**src/rtl/score_pkg.sv**
```systemverilog
// Shared types, sprite geometry and BCD helper for the score display block.
package score_pkg;

  typedef enum logic [1:0] {ST_IDLE, ST_CLEAR, ST_APPLY, ST_COMMIT} state_t;

  localparam int          DIGIT_W  = 32;
  localparam int          DIGIT_H  = 32;
  localparam logic [11:0] BG_COLOR = 12'hFFF;

  // Ripple +1 across four BCD nibbles; 9999 holds rather than wrapping.
  function automatic logic [15:0] bcd_inc(input logic [15:0] v);
    logic [15:0] r;
    logic        c;
    r = v;
    c = 1'b1;
    if (v != 16'h9999) begin
      for (int i = 0; i < 4; i++) begin
        if (c) begin
          if (r[i*4 +: 4] == 4'd9) begin
            r[i*4 +: 4] = 4'd0;
          end else begin
            r[i*4 +: 4] = r[i*4 +: 4] + 4'd1;
            c           = 1'b0;
          end
        end
      end
    end
    return r;
  endfunction

endpackage

```
**src/rtl/score_display_ctrl_rom_bank.sv**
```systemverilog
// 32x32 seven-segment digit sprite ROMs (registered read) and the bank that
// selects one of them by a digit select registered alongside the ROM address.
module digit_rom
  import score_pkg::*;
#(
  parameter logic [6:0] SEGS = 7'h3F
) (
  input  logic        clk,
  input  logic [4:0]  row,
  input  logic [4:0]  col,
  output logic [11:0] color_data
);

  function automatic logic in_box(input logic [4:0] r, input logic [4:0] c,
                                  input int r0, input int r1, input int c0, input int c1);
    return (int'(r) >= r0) && (int'(r) <= r1) && (int'(c) >= c0) && (int'(c) <= c1);
  endfunction

  logic lit;

  // Segment bits a..g = SEGS[0..6]; lit pixels are black, the rest background.
  always_comb begin
    lit = (SEGS[0] && in_box(row, col,  2,  5,  8, 23)) ||
          (SEGS[1] && in_box(row, col,  4, 15, 22, 25)) ||
          (SEGS[2] && in_box(row, col, 16, 27, 22, 25)) ||
          (SEGS[3] && in_box(row, col, 26, 29,  8, 23)) ||
          (SEGS[4] && in_box(row, col, 16, 27,  6,  9)) ||
          (SEGS[5] && in_box(row, col,  4, 15,  6,  9)) ||
          (SEGS[6] && in_box(row, col, 14, 17,  8, 23));
  end

  always_ff @(posedge clk) begin
    color_data <= lit ? 12'h000 : BG_COLOR;
  end

endmodule

module digit_rom_bank
  import score_pkg::*;
(
  input  logic        clk,
  input  logic        reset,
  input  logic [4:0]  row,
  input  logic [4:0]  col,
  input  logic [3:0]  sel,
  output logic [11:0] color_data
);

  logic [11:0] px [10];
  logic [3:0]  sel_q;

  digit_rom #(.SEGS(7'h3F)) zero_rom  (.clk(clk), .row(row), .col(col), .color_data(px[0]));
  digit_rom #(.SEGS(7'h06)) one_rom   (.clk(clk), .row(row), .col(col), .color_data(px[1]));
  digit_rom #(.SEGS(7'h5B)) two_rom   (.clk(clk), .row(row), .col(col), .color_data(px[2]));
  digit_rom #(.SEGS(7'h4F)) three_rom (.clk(clk), .row(row), .col(col), .color_data(px[3]));
  digit_rom #(.SEGS(7'h66)) four_rom  (.clk(clk), .row(row), .col(col), .color_data(px[4]));
  digit_rom #(.SEGS(7'h6D)) five_rom  (.clk(clk), .row(row), .col(col), .color_data(px[5]));
  digit_rom #(.SEGS(7'h7D)) six_rom   (.clk(clk), .row(row), .col(col), .color_data(px[6]));
  digit_rom #(.SEGS(7'h07)) seven_rom (.clk(clk), .row(row), .col(col), .color_data(px[7]));
  digit_rom #(.SEGS(7'h7F)) eight_rom (.clk(clk), .row(row), .col(col), .color_data(px[8]));
  digit_rom #(.SEGS(7'h6F)) nine_rom  (.clk(clk), .row(row), .col(col), .color_data(px[9]));

  always_ff @(posedge clk) begin
    if (reset) sel_q <= 4'd0;
    else       sel_q <= sel;
  end

  always_comb begin
    color_data = BG_COLOR;
    if (sel_q <= 4'd9) color_data = px[sel_q];
  end

endmodule

```
**src/rtl/score_display_ctrl.sv**
```systemverilog
// BCD score with frame-synchronised commit and 1-cycle pixel overlay of the
// digit sprites; increments accumulate in a saturating pending counter.
module score_display_ctrl
  import score_pkg::*;
#(
  parameter logic [9:0]  X0            = 10'd16,
  parameter logic [9:0]  Y0            = 10'd16,
  parameter int          NUM_DIGITS    = 4,
  parameter int          BLANK_LEADING = 1,
  parameter logic [11:0] FG_COLOR      = 12'h0F0
) (
  input  logic        clk,
  input  logic        reset,
  input  logic [9:0]  pixel_x,
  input  logic [9:0]  pixel_y,
  input  logic        video_on,
  input  logic        frame_tick,
  input  logic        score_inc,
  input  logic        score_clr,
  output logic        score_on,
  output logic [11:0] score_rgb,
  output logic [15:0] score_bcd,
  output logic        busy
);

  localparam logic [9:0] X1 = X0 + 10'(DIGIT_W * NUM_DIGITS);
  localparam logic [9:0] Y1 = Y0 + 10'(DIGIT_H);

  state_t      state, state_nxt;
  logic [15:0] work, disp;
  logic [3:0]  pending, apply_cnt;
  logic        clr_pend;

  always_ff @(posedge clk) begin
    if (reset) state <= ST_IDLE;
    else       state <= state_nxt;
  end

  always_comb begin
    state_nxt = state;
    case (state)
      ST_IDLE: begin
        if (frame_tick) begin
          if (clr_pend)             state_nxt = ST_CLEAR;
          else if (pending != 4'd0) state_nxt = ST_APPLY;
        end
      end
      ST_CLEAR: state_nxt = ST_COMMIT;
      // Leave once the counter would drain, or after 15 cycles to bound busy.
      ST_APPLY: begin
        if ((pending == 4'd1 && !score_inc) || apply_cnt == 4'd14) state_nxt = ST_COMMIT;
      end
      default: state_nxt = ST_IDLE;
    endcase
  end

  always_ff @(posedge clk) begin
    if (reset) begin
      work      <= 16'h0000;
      disp      <= 16'h0000;
      pending   <= 4'd0;
      clr_pend  <= 1'b0;
      apply_cnt <= 4'd0;
    end else begin
      clr_pend  <= score_clr || (clr_pend && state != ST_CLEAR);
      apply_cnt <= 4'd0;
      case (state)
        ST_CLEAR: begin
          work    <= 16'h0000;
          pending <= 4'd0;
        end
        ST_APPLY: begin
          work      <= bcd_inc(work);
          pending   <= pending - 4'd1 + {3'd0, score_inc};
          apply_cnt <= apply_cnt + 4'd1;
        end
        default: begin
          if (state == ST_COMMIT) disp <= work;
          if (score_inc && pending != 4'hF) pending <= pending + 4'd1;
        end
      endcase
    end
  end

  assign busy      = (state != ST_IDLE);
  assign score_bcd = disp;

  logic [9:0] rel_x;
  logic [4:0] digit_idx, rom_row;
  logic [3:0] digit_val, nib;
  logic       in_field, blank, lead, lead_now, hit, hit_q;
  logic [11:0] rom_color;

  assign rel_x     = pixel_x - X0;
  assign digit_idx = rel_x[9:5];
  assign rom_row   = pixel_y[4:0] - Y0[4:0];
  assign in_field  = video_on && (pixel_x >= X0) && (pixel_x < X1) &&
                     (pixel_y >= Y0) && (pixel_y < Y1);

  // Walk digits from most significant; a digit is blank while every digit up
  // to and including it is zero, except the last one which always shows.
  always_comb begin
    digit_val = 4'd0;
    blank     = 1'b0;
    lead      = 1'b1;
    nib       = 4'd0;
    lead_now  = 1'b0;
    for (int i = 0; i < NUM_DIGITS; i++) begin
      nib      = disp[(NUM_DIGITS-1-i)*4 +: 4];
      lead_now = lead && (nib == 4'd0) && (i != NUM_DIGITS - 1);
      if (digit_idx == 5'(i)) begin
        digit_val = nib;
        blank     = (BLANK_LEADING != 0) && lead_now;
      end
      lead = lead_now;
    end
  end

  assign hit = in_field && !blank;

  always_ff @(posedge clk) begin
    if (reset) hit_q <= 1'b0;
    else       hit_q <= hit;
  end

  digit_rom_bank u_rom_bank (
    .clk        (clk),
    .reset      (reset),
    .row        (rom_row),
    .col        (rel_x[4:0]),
    .sel        (digit_val),
    .color_data (rom_color)
  );

  assign score_on  = hit_q && (rom_color != BG_COLOR);
  assign score_rgb = score_on ? FG_COLOR : 12'h000;

endmodule

```
**config.mk**
```make
export PLATFORM = ihp-sg13g2
export DESIGN_NAME = score_display_ctrl
export DESIGN_NICKNAME = d
export VERILOG_FILES = /design/src/rtl/score_pkg.sv /design/src/rtl/score_display_ctrl_rom_bank.sv /design/src/rtl/score_display_ctrl.sv
export SDC_FILE = /design/constraint.sdc
export NUM_CORES = 1
export LEC_CHECK = 0
export BUFFER_PORTS_ARGS = -buffer_cell sg13g2_buf_1
export CORE_MARGIN = 25
export CORE_UTILIZATION = 52
export CTS_CLUSTER_SIZE = 8
export DETAILED_ROUTE_END_ITERATION = 8
export GPL_TIMING_DRIVEN = 0
export PLACE_DENSITY_LB_ADDON = 0.12
export SYNTH_ARGS = -nofsm -noshare
export SYNTH_HDL_FRONTEND = slang
export SYNTH_SLANG_ARGS = --single-unit
```
**constraint.sdc**
```tcl
create_clock -name clk -period 0.98 [get_ports clk]
set_input_delay 0.196 -clock clk [delete_from_list [all_inputs] [get_ports clk]]
set_output_delay 0.196 -clock clk [all_outputs]
set_load 0.01 [all_outputs]
```
; After elaboration in Yosys (flattened, before gate mapping)
; Index checks and enable logic that the tools add are counted.
; Widths: inputs -> output; s select.
[word_totals]
reg_bits = 168
in_bits = 26
out_inout_bits = 30
wordCells = 205
[classes]
addsub = 10
magnitude_cmp = 22
eq_ne = 23
n_mux = 53
bitwise = 3
n_reduce_logical = 73
[ops]
columns = operator, n
row1 = $mux 12, 13
row2 = $bmux 12 s4, 1
row3 = $mux 4, 12
row4 = $pmux 16 s2, 1
row5 = $logic_and 1x1->1, 30
row6 = $le 5x5->1 const B, 5
row7 = $add 4x1->4 const B, 6
row8 = $logic_or 1x1->1, 24
row9 = $eq 4x4->1 const B, 5
row10 = $ge 10x5->1 const B, 2
row11 = $ge 5x5->1 const B, 4
row12 = $mux 1, 18
row13 = $mux 16, 1
row14 = $ne 16x16->1 const B, 1
row15 = $logic_not 4->1, 3
row16 = $ne 12x12->1 const B, 1
row17 = $ne 2x2->1 const B, 6
row18 = $reduce_and 3->1, 4
row19 = $eq 5x2->1 const B, 2
row20 = $ge 5x3->1 const B, 2
row21 = $ge 5x4->1 const B, 2
row22 = $le 5x4->1 const B, 2
row23 = $lt 10x6->1 const B, 1
row24 = $lt 10x8->1 const B, 1
row25 = other kinds (28), 37

; Longest topological paths before layout
; Gate-level depths: netlist (run 1).
[depth]
ltp_word = 16
depth_mapped = 7
mapped_depth_nobuf = 5

; Hierarchy
; A second synthesis (run 1) with hierarchy kept.
[hier_totals]
hier_cells = 789
hier_area_um2 = 10117.8
[modules_own_cells]
columns = mod, n_inst, cells_each, area_each_um2, seq_area_each_um2
row1 = score_display_ctrl, 1, 334, 4860.6, 2155.5
row2 = digit_rom_bank, 1, 173, 2383.7, 196.0
row3 = digit_rom at u_rom_bank.three_rom, 1, 32, 328.4, 49.0
row4 = digit_rom at u_rom_bank.nine_rom, 1, 32, 321.1, 49.0
row5 = digit_rom at u_rom_bank.two_rom, 1, 31, 315.7, 49.0
row6 = digit_rom at u_rom_bank.six_rom, 1, 32, 315.6, 49.0
row7 = digit_rom at u_rom_bank.five_rom, 1, 31, 313.9, 49.0
row8 = digit_rom at u_rom_bank.eight_rom, 1, 28, 290.3, 49.0
row9 = digit_rom at u_rom_bank.four_rom, 1, 28, 275.7, 49.0
row10 = digit_rom at u_rom_bank.seven_rom, 1, 25, 257.6, 49.0
row11 = digit_rom at u_rom_bank.zero_rom, 1, 24, 255.8, 49.0
row12 = digit_rom at u_rom_bank.one_rom, 1, 19, 199.6, 49.0

; Least setup slack after synthesis (run 1)
; Ideal clock, no wire load.
[synth_timing]
path_kind = reg-to-reg
start = register state[1]
end = register work[13]
setup_time_ns = 0.126
arrival_time_ns = 0.899
required_ns = 0.854
slack_ns = -0.045
stages_incl_launch_ff = 7
path_buffers = 1
synth_period_minus_slack_ns = 1.025
path_cell_list = dfrbpq_1 > buf_8 > nand2b_2 > nor4_2 > nand4_1 > or3_1 > a21oi_1
[synth_between]
elab_chain_len = 3
word_cells_on_any_way = 7
classes_between = 4 x eq/ne / 1 x mux / 2 x reduce/logical
[synth_rtl]
columns = element, line
row1 = "start, declared", score_display_ctrl.sv:29  ; state_t state, state_nxt;
row2 = "start signal, assigned", score_display_ctrl.sv:36  ; else state <= state_nxt;
row3 = $eq 2x2->1 / $eq 2x1->1 (equally long branches), score_display_ctrl.sv:67  ; case (state)
row4 = $ne 2x2->1 (no source line) / $reduce_bool 2->1 (equally long branches), n/a
row5 = $reduce_and 3->1 (no source line), n/a
row6 = "end signal, assigned", score_display_ctrl.sv:73  ; work <= bcd_inc(work);
row7 = "end, declared", score_display_ctrl.sv:30  ; logic [15:0] work, disp;
; Parallel ways exist; a longest one is shown, timed or not.
; A chain may end at the register's enable or synchronous reset.

; Worst setup path in the final report (run 1)
[layout_timing]
start = register u_rom_bank.sel_q[0]
end = output score_on
[layout_between]
elab_chain_len = 7
word_cells_on_any_way = 8
classes_between = 1 x order compare / 1 x eq/ne / 4 x mux / 1 x bitwise / 1 x reduce/logical
[layout_rtl]
columns = element, line
row1 = "start, declared", score_display_ctrl_rom_bank.sv:50  ; logic [3:0] sel_q;
row2 = "start signal, assigned", score_display_ctrl_rom_bank.sv:65  ; else sel_q <= sel;
row3 = $not 4->5 (implied by the code), score_display_ctrl_rom_bank.sv:70  ; if (sel_q <= 4'd9) color_data = px[sel_q];
row4 = $bmux 12 s4, score_display_ctrl_rom_bank.sv:70
row5 = $mux 12 (implied by the code) (2 in a row), score_display_ctrl_rom_bank.sv:70
row6 = $mux 12 *, score_display_ctrl_rom_bank.sv:70
row7 = $ne 12x12->1 *, score_display_ctrl.sv:135  ; assign score_on = hit_q && (rom_color != BG_COLOR);
row8 = $logic_and 1x1->1 *, score_display_ctrl.sv:135
row9 = "end, declared", score_display_ctrl.sv:20  ; output logic score_on,
; Mark *: on every way between the ends. The rest lies on a longest branch, timed or not. The select of a mux whose other input is x is not followed.

==> metrics.md, run 1 <==
| Metric | Value |
|---|---|
| RSZ-0062 raised after global routing | `yes` |
| CP max stage delay | `~0.21 ns` |
| Crit Path Class | `reg -> out` |
| Switching power | `roughly 1.2 mW` |
| Cell-internal power | `just over 5 mW` |
| #FFs+latches synth | `between 50 and 60` |
| Proportion of netlist area held by the largest area contributor | `47.3%` |
| Starting Density | `53.1%` |
| VDD IR max | `between 7000 and 8000 uV` |
| DRT iter0 DRCs | `around 320` |
| Leakage power | `between 200 and 250 nW` |
| Synth warn | `1` |
| Slew Limit Fails | `0` |
| Top cells by area, synth | `dfrbpq_1, a21oi_1, nand2_1` |
| Mean Syn Cell Area | `between 15 and 20 um^2` |
| Post-layout nets | `about 600` |
| Largest net degree at the start of global routing | `17` |
| Initial antenna violation count | `0` |
| Post-DP HPWL | `~9600 um` |
| Ant diodes | `0` |
| Arrival time at the worst endpoint | `between 1 and 1.5 ns` |
| DR pass1 iterations | `4` |
| Proportion of layout cells with a drive suffix above 1 | `a little under a fifth` |
| Grt ovf | `0` |
| Compound-cell area share of the yosys netlist | `between 10% and 20%` |
| Combinational power share | `between 10% and 20%` |
| Drt drc | `0` |
| Register area share after synthesis | `between 40% and 50%` |
| Post-synthesis mux area share | `3.08%` |
| CTS clk-pin slew, worst paths | `0.03 ns` |
| Endpoint type of the worst setup path | `primary output` |
| Status | `finished, violations left` |
| XOR/XNOR share of the synthesized area | `3.14%` |
| Setup Viol. Count Final | `26` |
| Mapped Cells | `394` |
| Final Hold Fails | `0` |
| Hold_buf cts | `0` |
| Avg WL per Cell | `around 23 um` |
| Max_slew headroom | `89.0%` |
| Pwr Total | `about 6.2 mW` |
| Simple-Gate Fraction of Synth Area | `about a quarter` |
| Fillers | `between 500 and 600` |
| Num CTS Buffers | `17` |
| Crit path max fanout | `5` |
| First-pass GRT wire length | `21000 um` |
| Global-route usage over all layers | `under 10%` |
| Fin crit share | `145%` |
| Core Region | `11300 um^2` |
| Antenna Violating Nets Remaining | `0` |
| Clk sink count | `58` |
| Total of max-cap violations | `0` |
| IO Pins | `56` |
| Fin Clk Skew | `0.00996 ns` |
| Synthesized cell area | `approximately 6000 um^2` |
| Reg power frac | `~54%` |
| Net Sw Frac | `between 10% and 20%` |
| Tapcell Cnt | `0` |
| Vias | `~3300` |
| Final wirelength | `13500 um` |
| Crit start category | `register` |
| Clock root cell | `buf_4` |
| Maximum clock insertion buffer count | `2` |
| Post-synth top flop | `dfrbpq_1` |
| Htree depth | `4` |
| Die Span Y | `between 150 and 200 um` |
| Vias in the first global route | `around 3200` |
| Biggest area consumer among synthesized cells | `dfrbpq_1` |
| FMAX | `between 0.7 and 0.8 GHz` |
| Skew-Pair Late Insertion Delay | `0.34 ns` |
| Worst Tran Pin Value | `about 0.28 ns` |
| Pre-CTS setup slack | `-0.488 ns` |
| Failing checks | `fanout limit, setup timing` |
| Layout area overhead | `37.6%` |
| Crit-path slowest cell | `dfrbpq_2` |
| Hold Crit Class | `in -> reg` |
| CTS tree | `built` |
| Max-fanout violation count | `1` |
| Critical-path cell list | `mux2_1 > nor2_2 > a21oi_2 > o21ai_1 > and3_2 > buf_2 > buf_8` |
| Power density over the cells | `751 nW/um^2` |
| Share of power burned in the clock network | `approximately a third` |
| Commonest cells post-synth | `nand2_1, dfrbpq_1, a21oi_1` |
| Largest family of logic cells by synthesized area | `simple AND/OR/NAND/NOR gates` |
| Row count | `28` |
| Most common cell in the netlist | `nand2_1` |
| Port Buffer Count | `42` |
| Fin crit period | `1.42 ns` |
| Die width | `158 um` |
| DIE AREA | `~25000 um^2` |
| Average vias per placed instance | `about 5.5` |
| Final worst setup slack | `-0.437 ns` |
| Critical Path RT | `about 0.78 ns` |
| Library cells used by synthesis | `36` |
| Final RePlAce weighted congestion | `0.525` |
==> stage by stage <==
step                      hold WS, ns  cells  util (%)  TNS [ns]  area (um^2)
final                          0.0512    588      73.0     -5.52         8280
after global routing           0.0357    588      73.0     -7.30         8280
after CTS                      0.0187    568      69.8     -4.90         7910
after detailed placement        0.310    516      61.1    -13.15         6920
after global placement          0.305    500      60.1     -5.49         6810
after floorplan                 0.283    458         -   -0.0257         6500
==> worst paths after layout <==
| path | end | slack, ns | cells after the start | start |
|---|---|---|---|---|
| setup reg to reg | work[1]$_SDFFE_PP0P_ | -0.23 | 8 | state[0]$_SDFFE_PP0P_ |
| hold reg to reg | score_bcd[1]$_SDFFE_PP0P_ | 0.32 | 2 | score_bcd[1]$_SDFFE_PP0P_ |
| setup / recovery | score_on | -0.44 | 7 | u_rom_bank.sel_q[0]$_SDFF_PP0_ |
| hold / removal | hit_q$_SDFF_PP0_ | 0.05 | 4 | pixel_y[9] |
==> critical path: cells and delay by family, from the launching register on <==
kind | cells | cell delay, ns
compound gates | 2 | 0.10
buf+inv | 2 | 0.16
flops | 1 | 0.21
mux | 1 | 0.18
simple gates | 2 | 0.24
==> cells by family (layout without fill, tap and decap cells) <==
group / Yosys count / count (layout)
DFF: 58 / 58
other: 2 / 66
AOI/OAI and AO/OA: 93 / 93
buffers and inverters: 44 / 174
and+or+nand+nor: 176 / 176
xor gates and xnor gates: 13 / 13
muxes: 8 / 8
==> sequential cells by signal, indices dropped and copies added (netlist names), 2 cells and up <==
signal            flops
work                 16
state                 2
score_bcd            16
u_rom_bank.sel_q      4
pending               4
apply_cnt             4
==> power by group through the flow <==
stage	Sequential [mW]	Clock, mW	Combinational (mW)
finish	3.34	2.08	0.791
floorplan	3.35	0	0.376
global placement	3.36	0	0.488
global route	3.35	2.25	0.865
detailed placement	3.36	0	0.520
CTS	3.34	2.11	0.718
==> per-layer routing <==
metal / part of all wire, % / GRT usage (%) / wire length, um / up-vias
Metal3: 39 / 10.3 / 5260 / 97
Metal4: 5.0 / 0.0936 / 677 / 0
Metal2: 56 / 21.1 / 7540 / 1441
Metal1: - / - / - / 1722
Metal5: 0 / 0 / 0 / -
==> layout make-up <==
type / instances / area (um^2) / share of cell area (%)
Sequential cell: 58 / 2850 / 34.5
Clock inverter: 6 / 32.7 / 0.395
Tie cell: 66 / 479 / 5.79
Multi-Input combinational cell: 290 / 3070 / 37.1
Clock buffer: 25 / 450 / 5.44
Timing Repair Buffer: 102 / 1040 / 12.5
Inverter: 16 / 99.8 / 1.21
Buffer: 25 / 256 / 3.09
==> repair_timing <==
| item | in CTS | in global routing |
|---|---|---|
| setup endpoints to repair | 41 | 41 |
| pin swaps | 25 | 29 |
| gates resized for setup | 58 | 48 |
| setup buffers | 23 | 22 |
| endpoints found under the hold margin | 0 | 0 |
==> cell usage in the layout, fill, tap and decap left out, types with 4 or more instances in the layout <==
cell type	instances
nand2_1	52
nand3_1	7
inv_1	21
tielo	8
and2_1	4
buf_2	18
buf_1	101
nor2_1	24
nor2b_1	12
nor4_2	5
xnor2_1	5
nor3_2	12
dfrbpq_1	51
buf_16	4
a22oi_1	14
tiehi	58
or2_1	5
nor2_2	4
nor3_1	8
o21ai_1	16
a21oi_1	43
xor2_1	8
a21o_1	7
dfrbpq_2	7
buf_8	27
nand2b_1	5
a21oi_2	10
nand4_1	9
nand2_2	7
mux2_1	6
Power figures use the tool's default switching activity.
==> inputs of run 2 (changes only) <==
BUFFER_PORTS_ARGS = default   (was -buffer_cell sg13g2_buf_1)
CORE_UTILIZATION = 57   (was 52)
DONT_BUFFER_PORTS = 1   (was default)
clock period = 1.3 ns   (was 0.98 ns; I/O delays follow)
==> run 2 against run 1 <==
The run still ends with fanout limit, setup timing unresolved. Clock power fell by 30%. First-iteration DRC count decreased by 38%. Design area shrank 13%. Critical path depth shrank 1. Worst hold slack lost 0.022 ns. Count of clock-buffer cells in the layout shrank 8. Register-to-register slack improved by 0.30 ns. Total power is 30% lower. Die area decreased by 6.0%. Routed wire length shrank 9.4%. Sequential share of layout area up 5.1 points. Largest cell class unchanged. Largest power group unchanged.
==> metrics.md, run 2 (synthesis results as in run 1) <==
| Metric | Value |
|---|---|
| FMAX | `0.670 GHz` |
| Hold Crit Class | `in -> reg` |
| CTS clk-pin slew, worst paths | `approximately 0.03 ns` |
| WHS | `~0.030 ns` |
| Metal4 wire length | `420 um` |
| Levels on crit path | `6` |
| Pwr Total | `roughly 4.4 mW` |
| Failing checks | `fanout limit, setup timing` |
| RSZ-0062 raised after global routing | `yes` |
| Worst hold path startpoint | `score_clr` |
| Largest net degree at the start of global routing | `17` |
| Final RePlAce weighted congestion | `approximately 0.6` |
| Vias in the first global route | `a little under 3000` |
| Max-fanout violation count | `1` |
| Crit Path Class | `reg -> out` |
| Total of max-cap violations | `0` |
| IO Pins | `56` |
| Die width | `~150 um` |
| Leading cell type in the layout, fill and taps excluded | `nand2_1` |
| Final worst setup slack | `-0.193 ns` |
| Global-route usage over all layers | `7.19%` |
| Average vias per placed instance | `5.96` |
| Final wirelength | `between 10000 and 15000 um` |
| Skew-Pair Late Insertion Delay | `between 0.3 and 0.4 ns` |
| Slew Limit Fails | `0` |
| Status | `finished, violations left` |
| CP max stage delay | `about 0.22 ns` |
| Clk sink count | `58` |
| Clock root cell | `buf_4` |
| WHS Path Cells | `2` |
| Die Span Y | `~150 um` |
| Max_slew headroom | `around 87%` |
| Worst reg2reg startpoint | `state[1]$_SDFFE_PP0P_` |
| Core Region | `~10000 um^2` |
| First-pass GRT wire length | `between 15000 and 20000 um` |
| Port Buffer Count | `0` |
| Post-DP HPWL | `9340 um` |
| Htree depth | `4` |
| Setup Viol. Count Final | `5` |
| Multi-input logic area | `roughly 2900 um^2` |
| Tapcell Cnt | `0` |
| Final core utilization | `around 70%` |
| Placed cell count | `473` |
| Metal3 wire len | `between 5000 and 6000 um` |
| Worst Tran Pin Value | `~0.33 ns` |
| Setup TNS | `-0.817 ns` |
| Crit path max fanout | `5` |
| Crit start category | `register` |
| Power density over the cells | `609 nW/um^2` |
| Leakage power | `215 nW` |
| Critical-path cell list | `mux2_1 > nor2_2 > a21oi_2 > o21ai_1 > and3_2 > buf_2` |
| Arrival time at the worst endpoint | `approximately 1.2 ns` |
| Fillers | `476` |
| VDD IR max | `7870 uV` |
| DIE AREA | `23300 um^2` |
| CP delay by family, top | `simple AND/OR/NAND/NOR gates` |
| Antenna Violating Nets Remaining | `0` |
| CP Launch Point | `u_rom_bank.sel_q[0]$_SDFF_PP0_` |
| Maximum clock insertion buffer count | `2` |
| Worst Path Buf+Inv | `1` |
| Initial antenna violation count | `0` |
| Fin crit period | `roughly 1.5 ns` |
| CTS tree | `built` |
| Row count | `26` |
| Proportion of layout cells with a drive suffix above 1 | `just over 9%` |
| Sequential cell area | `2840 um^2` |
| DRT iter0 DRCs | `around 200` |
| Avg WL per Cell | `around 24 um` |
| Area after DPL | `6590 um^2` |
| Crit-path slowest cell | `and3_2` |
| Layout area overhead | `19.6%` |
| DR pass1 iterations | `4` |
| Post-layout nets | `about 530` |
| Fin Clk Skew | `roughly 0.0031 ns` |
| Area of all placed cells without fillers | `approximately 7200 um^2` |
| Drt drc | `0` |
| Grt ovf | `0` |
| Post-route Metal2 wirelength | `between 6000 and 7000 um` |
| R2R cell count | `7` |
| Vias | `2998` |
| Commonest cells after routing, fill and taps aside | `nand2_1, tiehi, dfrbpq_1` |
| Non-filler instance count after layout | `~500` |
| Pre-CTS setup slack | `-0.177 ns` |
| Endpoint type of the worst setup path | `primary output` |
| Fin crit share | `115%` |
| Final Hold Fails | `0` |
| Starting Density | `about three fifths` |
| Ant diodes | `0` |
| Num CTS Buffers | `17` |
| Critical Path RT | `1.04 ns` |
-- run 2: cell type report --
cell class | instances | share of cell area, %
multi-input combinational | 290 | 40.0
sequential | 58 | 39.6
buffer | 28 | 3.74
inverter | 16 | 1.21
clock inverter | 6 | 0.454
tie | 66 | 6.66
timing repair buffer | 22 | 2.90
clock buffer | 17 | 5.45
-- run 2: timing repair --
action,in CTS,in global routing
hold buffers,0,0
endpoints found under the setup margin,30,28
setup buffers,2,5
gates resized for setup,16,10
pin swaps,3,6
-- run 2: path summary, 6_finish.rpt --
kind	end	slack, ns
setup / recovery	score_rgb[7]	-0.19
hold / removal	clr_pend$_SDFF_PP0_	0.03
setup reg to reg	work[10]$_SDFFE_PP0P_	0.07
hold reg to reg	apply_cnt[0]$_SDFF_PP0_	0.32
-- run 2: power breakdown --
part	total, mW	internal, mW	switching [mW]
logic	0.404	0.164	0.240
registers	2.51	2.48	0.0278
clock network	1.46	0.938	0.521
total	4.38	3.59	0.788
-- run 2: metal layers --
| metal | part of all wire, % | vias to the layer above | global-route usage (%) |
|---|---|---|---|
| Metal1 | - | 1559 | - |
| Metal4 | 3.4 | 2 | 0 |
| Metal3 | 41 | 82 | 10.6 |
| Metal5 | 0.066 | - | 0 |
| Metal2 | 55 | 1355 | 19.2 |
==> inputs of run 3 (changes only) <==
CORE_UTILIZATION = 59   (was 57)
SYNTH_HIERARCHICAL = 1   (was default)
==> run 3 against run 2 <==
The flow still finishes with violations (fanout limit, setup timing). Worst setup slack lost 0.57 ns. Total power grew 27%. Count of clock-buffer cells in the layout increased by 9. Clock power rose by 9.6%. Synthesized cell count grew 100%. Synthesized area increased by 68%. Critical endpoint is now score_rgb[6]. Largest power group unchanged.
==> metrics.md, run 3 <==
| Metric | Value |
|---|---|
| DR pass1 iterations | `4` |
| Biggest area consumer among synthesized cells | `dfrbpq_1` |
| Combinational power share | `23.7%` |
| Core Region | `between 15000 and 20000 um^2` |
| Clk sink count | `58` |
| WHS | `around 0.068 ns` |
| Critical Path RT | `around 1.0 ns` |
| Max_slew headroom | `between 80% and 90%` |
| Post-synth top flop | `dfrbpq_1` |
| Total of max-cap violations | `0` |
| Simple-Gate Fraction of Synth Area | `just under 30%` |
| Die width | `181 um` |
| Skew-Pair Late Insertion Delay | `roughly 0.33 ns` |
| Vias | `approximately 5700` |
| Library cells used by synthesis | `40` |
| Avg WL per Cell | `between 20 and 25 um` |
| Status | `finished, violations left` |
| Global Route Metal4 Usage | `less than 1%` |
| Post-synthesis mux area share | `about 5.8%` |
| Layout area overhead | `16.9%` |
| CTS clk-pin slew, worst paths | `0.03 ns` |
| Crit start category | `register` |
| Num CTS Buffers | `17` |
| Slew Limit Fails | `0` |
| Post-layout nets | `between 900 and 1000` |
| Net Sw Frac | `24.4%` |
| Proportion of layout cells with a drive suffix above 1 | `8.75%` |
| Clock root cell | `buf_4` |
| Top cells by area, synth | `dfrbpq_1, buf_1, o21ai_1` |
| Final Hold Fails | `0` |
| Proportion of netlist area held by the largest area contributor | `between 20% and 30%` |
| Power density over the cells | `469 nW/um^2` |
| GR Util Metal3 | `13.7%` |
| Leading cell type in the layout, fill and taps excluded | `buf_1` |
| Endpoint type of the worst setup path | `primary output` |
| Drt drc | `0` |
| Arrival time at the worst endpoint | `between 1.5 and 2 ns` |
| IO Pins | `56` |
| Fin crit share | `159%` |
| Commonest cells after routing, fill and taps aside | `buf_1, o21ai_1, nand2b_1` |
| Fin crit period | `approximately 2.1 ns` |
| Crit path max fanout | `7` |
| Grt ovf | `0` |
| FMAX | `0.484 GHz` |
| Largest net degree at the start of global routing | `39` |
| Crit Path Class | `reg -> out` |
| Largest family of logic cells by synthesized area | `simple AND/OR/NAND/NOR gates` |
| DRT iter0 DRCs | `~500` |
| Leakage power | `around 380 nW` |
| First-pass GRT wire length | `roughly 34000 um` |
| Final RePlAce weighted congestion | `0.586` |
| Metal2 usage | `approximately 22%` |
| XOR/XNOR share of the synthesized area | `~3.6%` |
| GRT busiest layer | `Metal2` |
| Die Span Y | `between 150 and 200 um` |
| Hold Crit Class | `in -> reg` |
| CTS tree | `built` |
| VDD IR max | `around 7100 uV` |
| RSZ-0062 raised after global routing | `yes` |
| Antenna Violating Nets Remaining | `0` |
| Max-fanout violation count | `1` |
| Vias in the first global route | `5362` |
| Commonest cells post-synth | `buf_1, o21ai_1, nand2b_1` |
| Fin Clk Skew | `around 0.0055 ns` |
| Mean Syn Cell Area | `between 10 and 15 um^2` |
| Synth warn | `14` |
| Maximum clock insertion buffer count | `2` |
| Average vias per placed instance | `between 6 and 7` |
| Global-route usage over all layers | `under 10%` |
| #FFs+latches synth | `58` |
| Final worst setup slack | `-0.764 ns` |
| Final wirelength | `roughly 21000 um` |
| Post-DP HPWL | `between 15000 and 20000 um` |
| Starting Density | `a little over 60%` |
| Most common cell in the netlist | `buf_1` |
| Htree depth | `4` |
| Row count | `34` |
| Share of power burned in the clock network | `approximately 29%` |
| Setup Viol. Count Final | `5` |
| Mapped Cells | `between 700 and 800` |
| Compound-cell area share of the yosys netlist | `between 15 and 20%` |
| Ant diodes | `0` |
| Pre-CTS setup slack | `-1.18 ns` |
| DIE AREA | `~33000 um^2` |
| Failing checks | `fanout limit, setup timing` |
| Tapcell Cnt | `0` |
| Worst R2R Setup Slack | `approximately 0.060 ns` |
| Synthesized cell area | `a little over 10000 um^2` |
| Port Buffer Count | `0` |
| Switching power | `roughly 1.4 mW` |
| Worst Tran Pin Value | `between 0.2 and 0.3 ns` |
| Register area share after synthesis | `between 20% and 30%` |
| Cell-internal power | `~4.2 mW` |
| Initial antenna violation count | `0` |
| Reg power frac | `47.5%` |
-- run 3: changes by cell type after synthesis, moves of 9 or more --
| cell | change |
|---|---|
| tiehi | +11 |
| and2_1 | +15 |
| nand2b_1 | +68 |
| mux4_1 | +10 |
| nand3_1 | +9 |
| buf_1 | +112 |
| nor2_1 | +14 |
| a21oi_1 | -10 |
| a22oi_1 | +15 |
| o21ai_1 | +65 |
-- run 3: timing repair --
| item | 4_1_cts | 5_1_grt |
|---|---|---|
| setup endpoints to repair | 22 | 17 |
| setup buffers | 5 | 11 |
| hold buffers | 1 | 1 |
| pin swaps | 8 | 10 |
| gates resized for setup | 40 | 11 |
| endpoints found under the hold margin | 4 | 1 |
-- run 3: worst paths after layout --
check | startpoint | end | cells past startpoint
worst max-delay path | u_rom_bank/sel_q[2]$_SDFF_PP0_ | score_rgb[6] | 12
worst min-delay path | pixel_y[6] | hit_q$_SDFF_PP0_ | 3
worst max register to register | state[1]$_SDFFE_PP0P_ | work[5]$_SDFFE_PP0P_ | 7
worst min register to register | apply_cnt[0]$_SDFF_PP0_ | apply_cnt[0]$_SDFF_PP0_ | 1
-- run 3: logic make-up (layout without fill, tap and decap cells) --
family	count (synthesis)	count (layout)
compound gates	173	173
xor+xnor	25	25
buf+inv	176	283
flops	58	58
mux	19	19
other cells	13	66
simple gates	325	325
-- run 3: through the flow --
step	power (mW)	std cells	util [%]	TNS [ns]	instance area [um^2]
floorplan	3.55	842	-	-0.441	10500
global placement	3.72	842	62.9	-2.04	10500
detailed placement	3.85	899	65.4	-8.26	10900
CTS	5.48	937	70.0	-3.68	11700
global route	5.81	949	70.8	-4.15	11800
finish	5.55	949	70.8	-3.70	11800
-- run 3: layer usage --
layer   share of wire (%)  wire length, um  up-vias
Metal1                  -                -     2902
Metal2                 50            10600     2551
Metal3                 45             9550      240
Metal4                5.3             1130        3
Metal5               0.10               22        -
-- run 3: power groups by stage --
stage                     logic [mW]  registers (mW)  clock network, mW
after global placement          1.03            2.69                  0
after global routing            1.44            2.65               1.72
after detailed placement        1.19            2.66                  0
after CTS                       1.22            2.63               1.62
final                           1.31            2.64               1.60
after floorplan                0.894            2.66                  0
-- run 3: layout make-up --
type,count,area (um^2)
Clock buffer,26,457
Sequential cell,58,2840
Multi-Input combinational cell,542,5650
Timing Repair Buffer,75,806
Tie cell,66,479
Inverter,26,147
Clock inverter,6,32.7
Buffer,150,1420
Fill cell,807,4880
-- run 3: critical path, cell delays in order (launching register included) --
cell	delay, ns
dfrbpq_2	0.20
buf_16	0.08
buf_16	0.07
buf_16	0.08
buf_1	0.08
nand2b_1	0.04
o21ai_1	0.06
mux4_1	0.22
a22oi_1	0.12
nand4_1	0.17
nor3_2	0.15
nor2b_2	0.10
buf_2	0.11
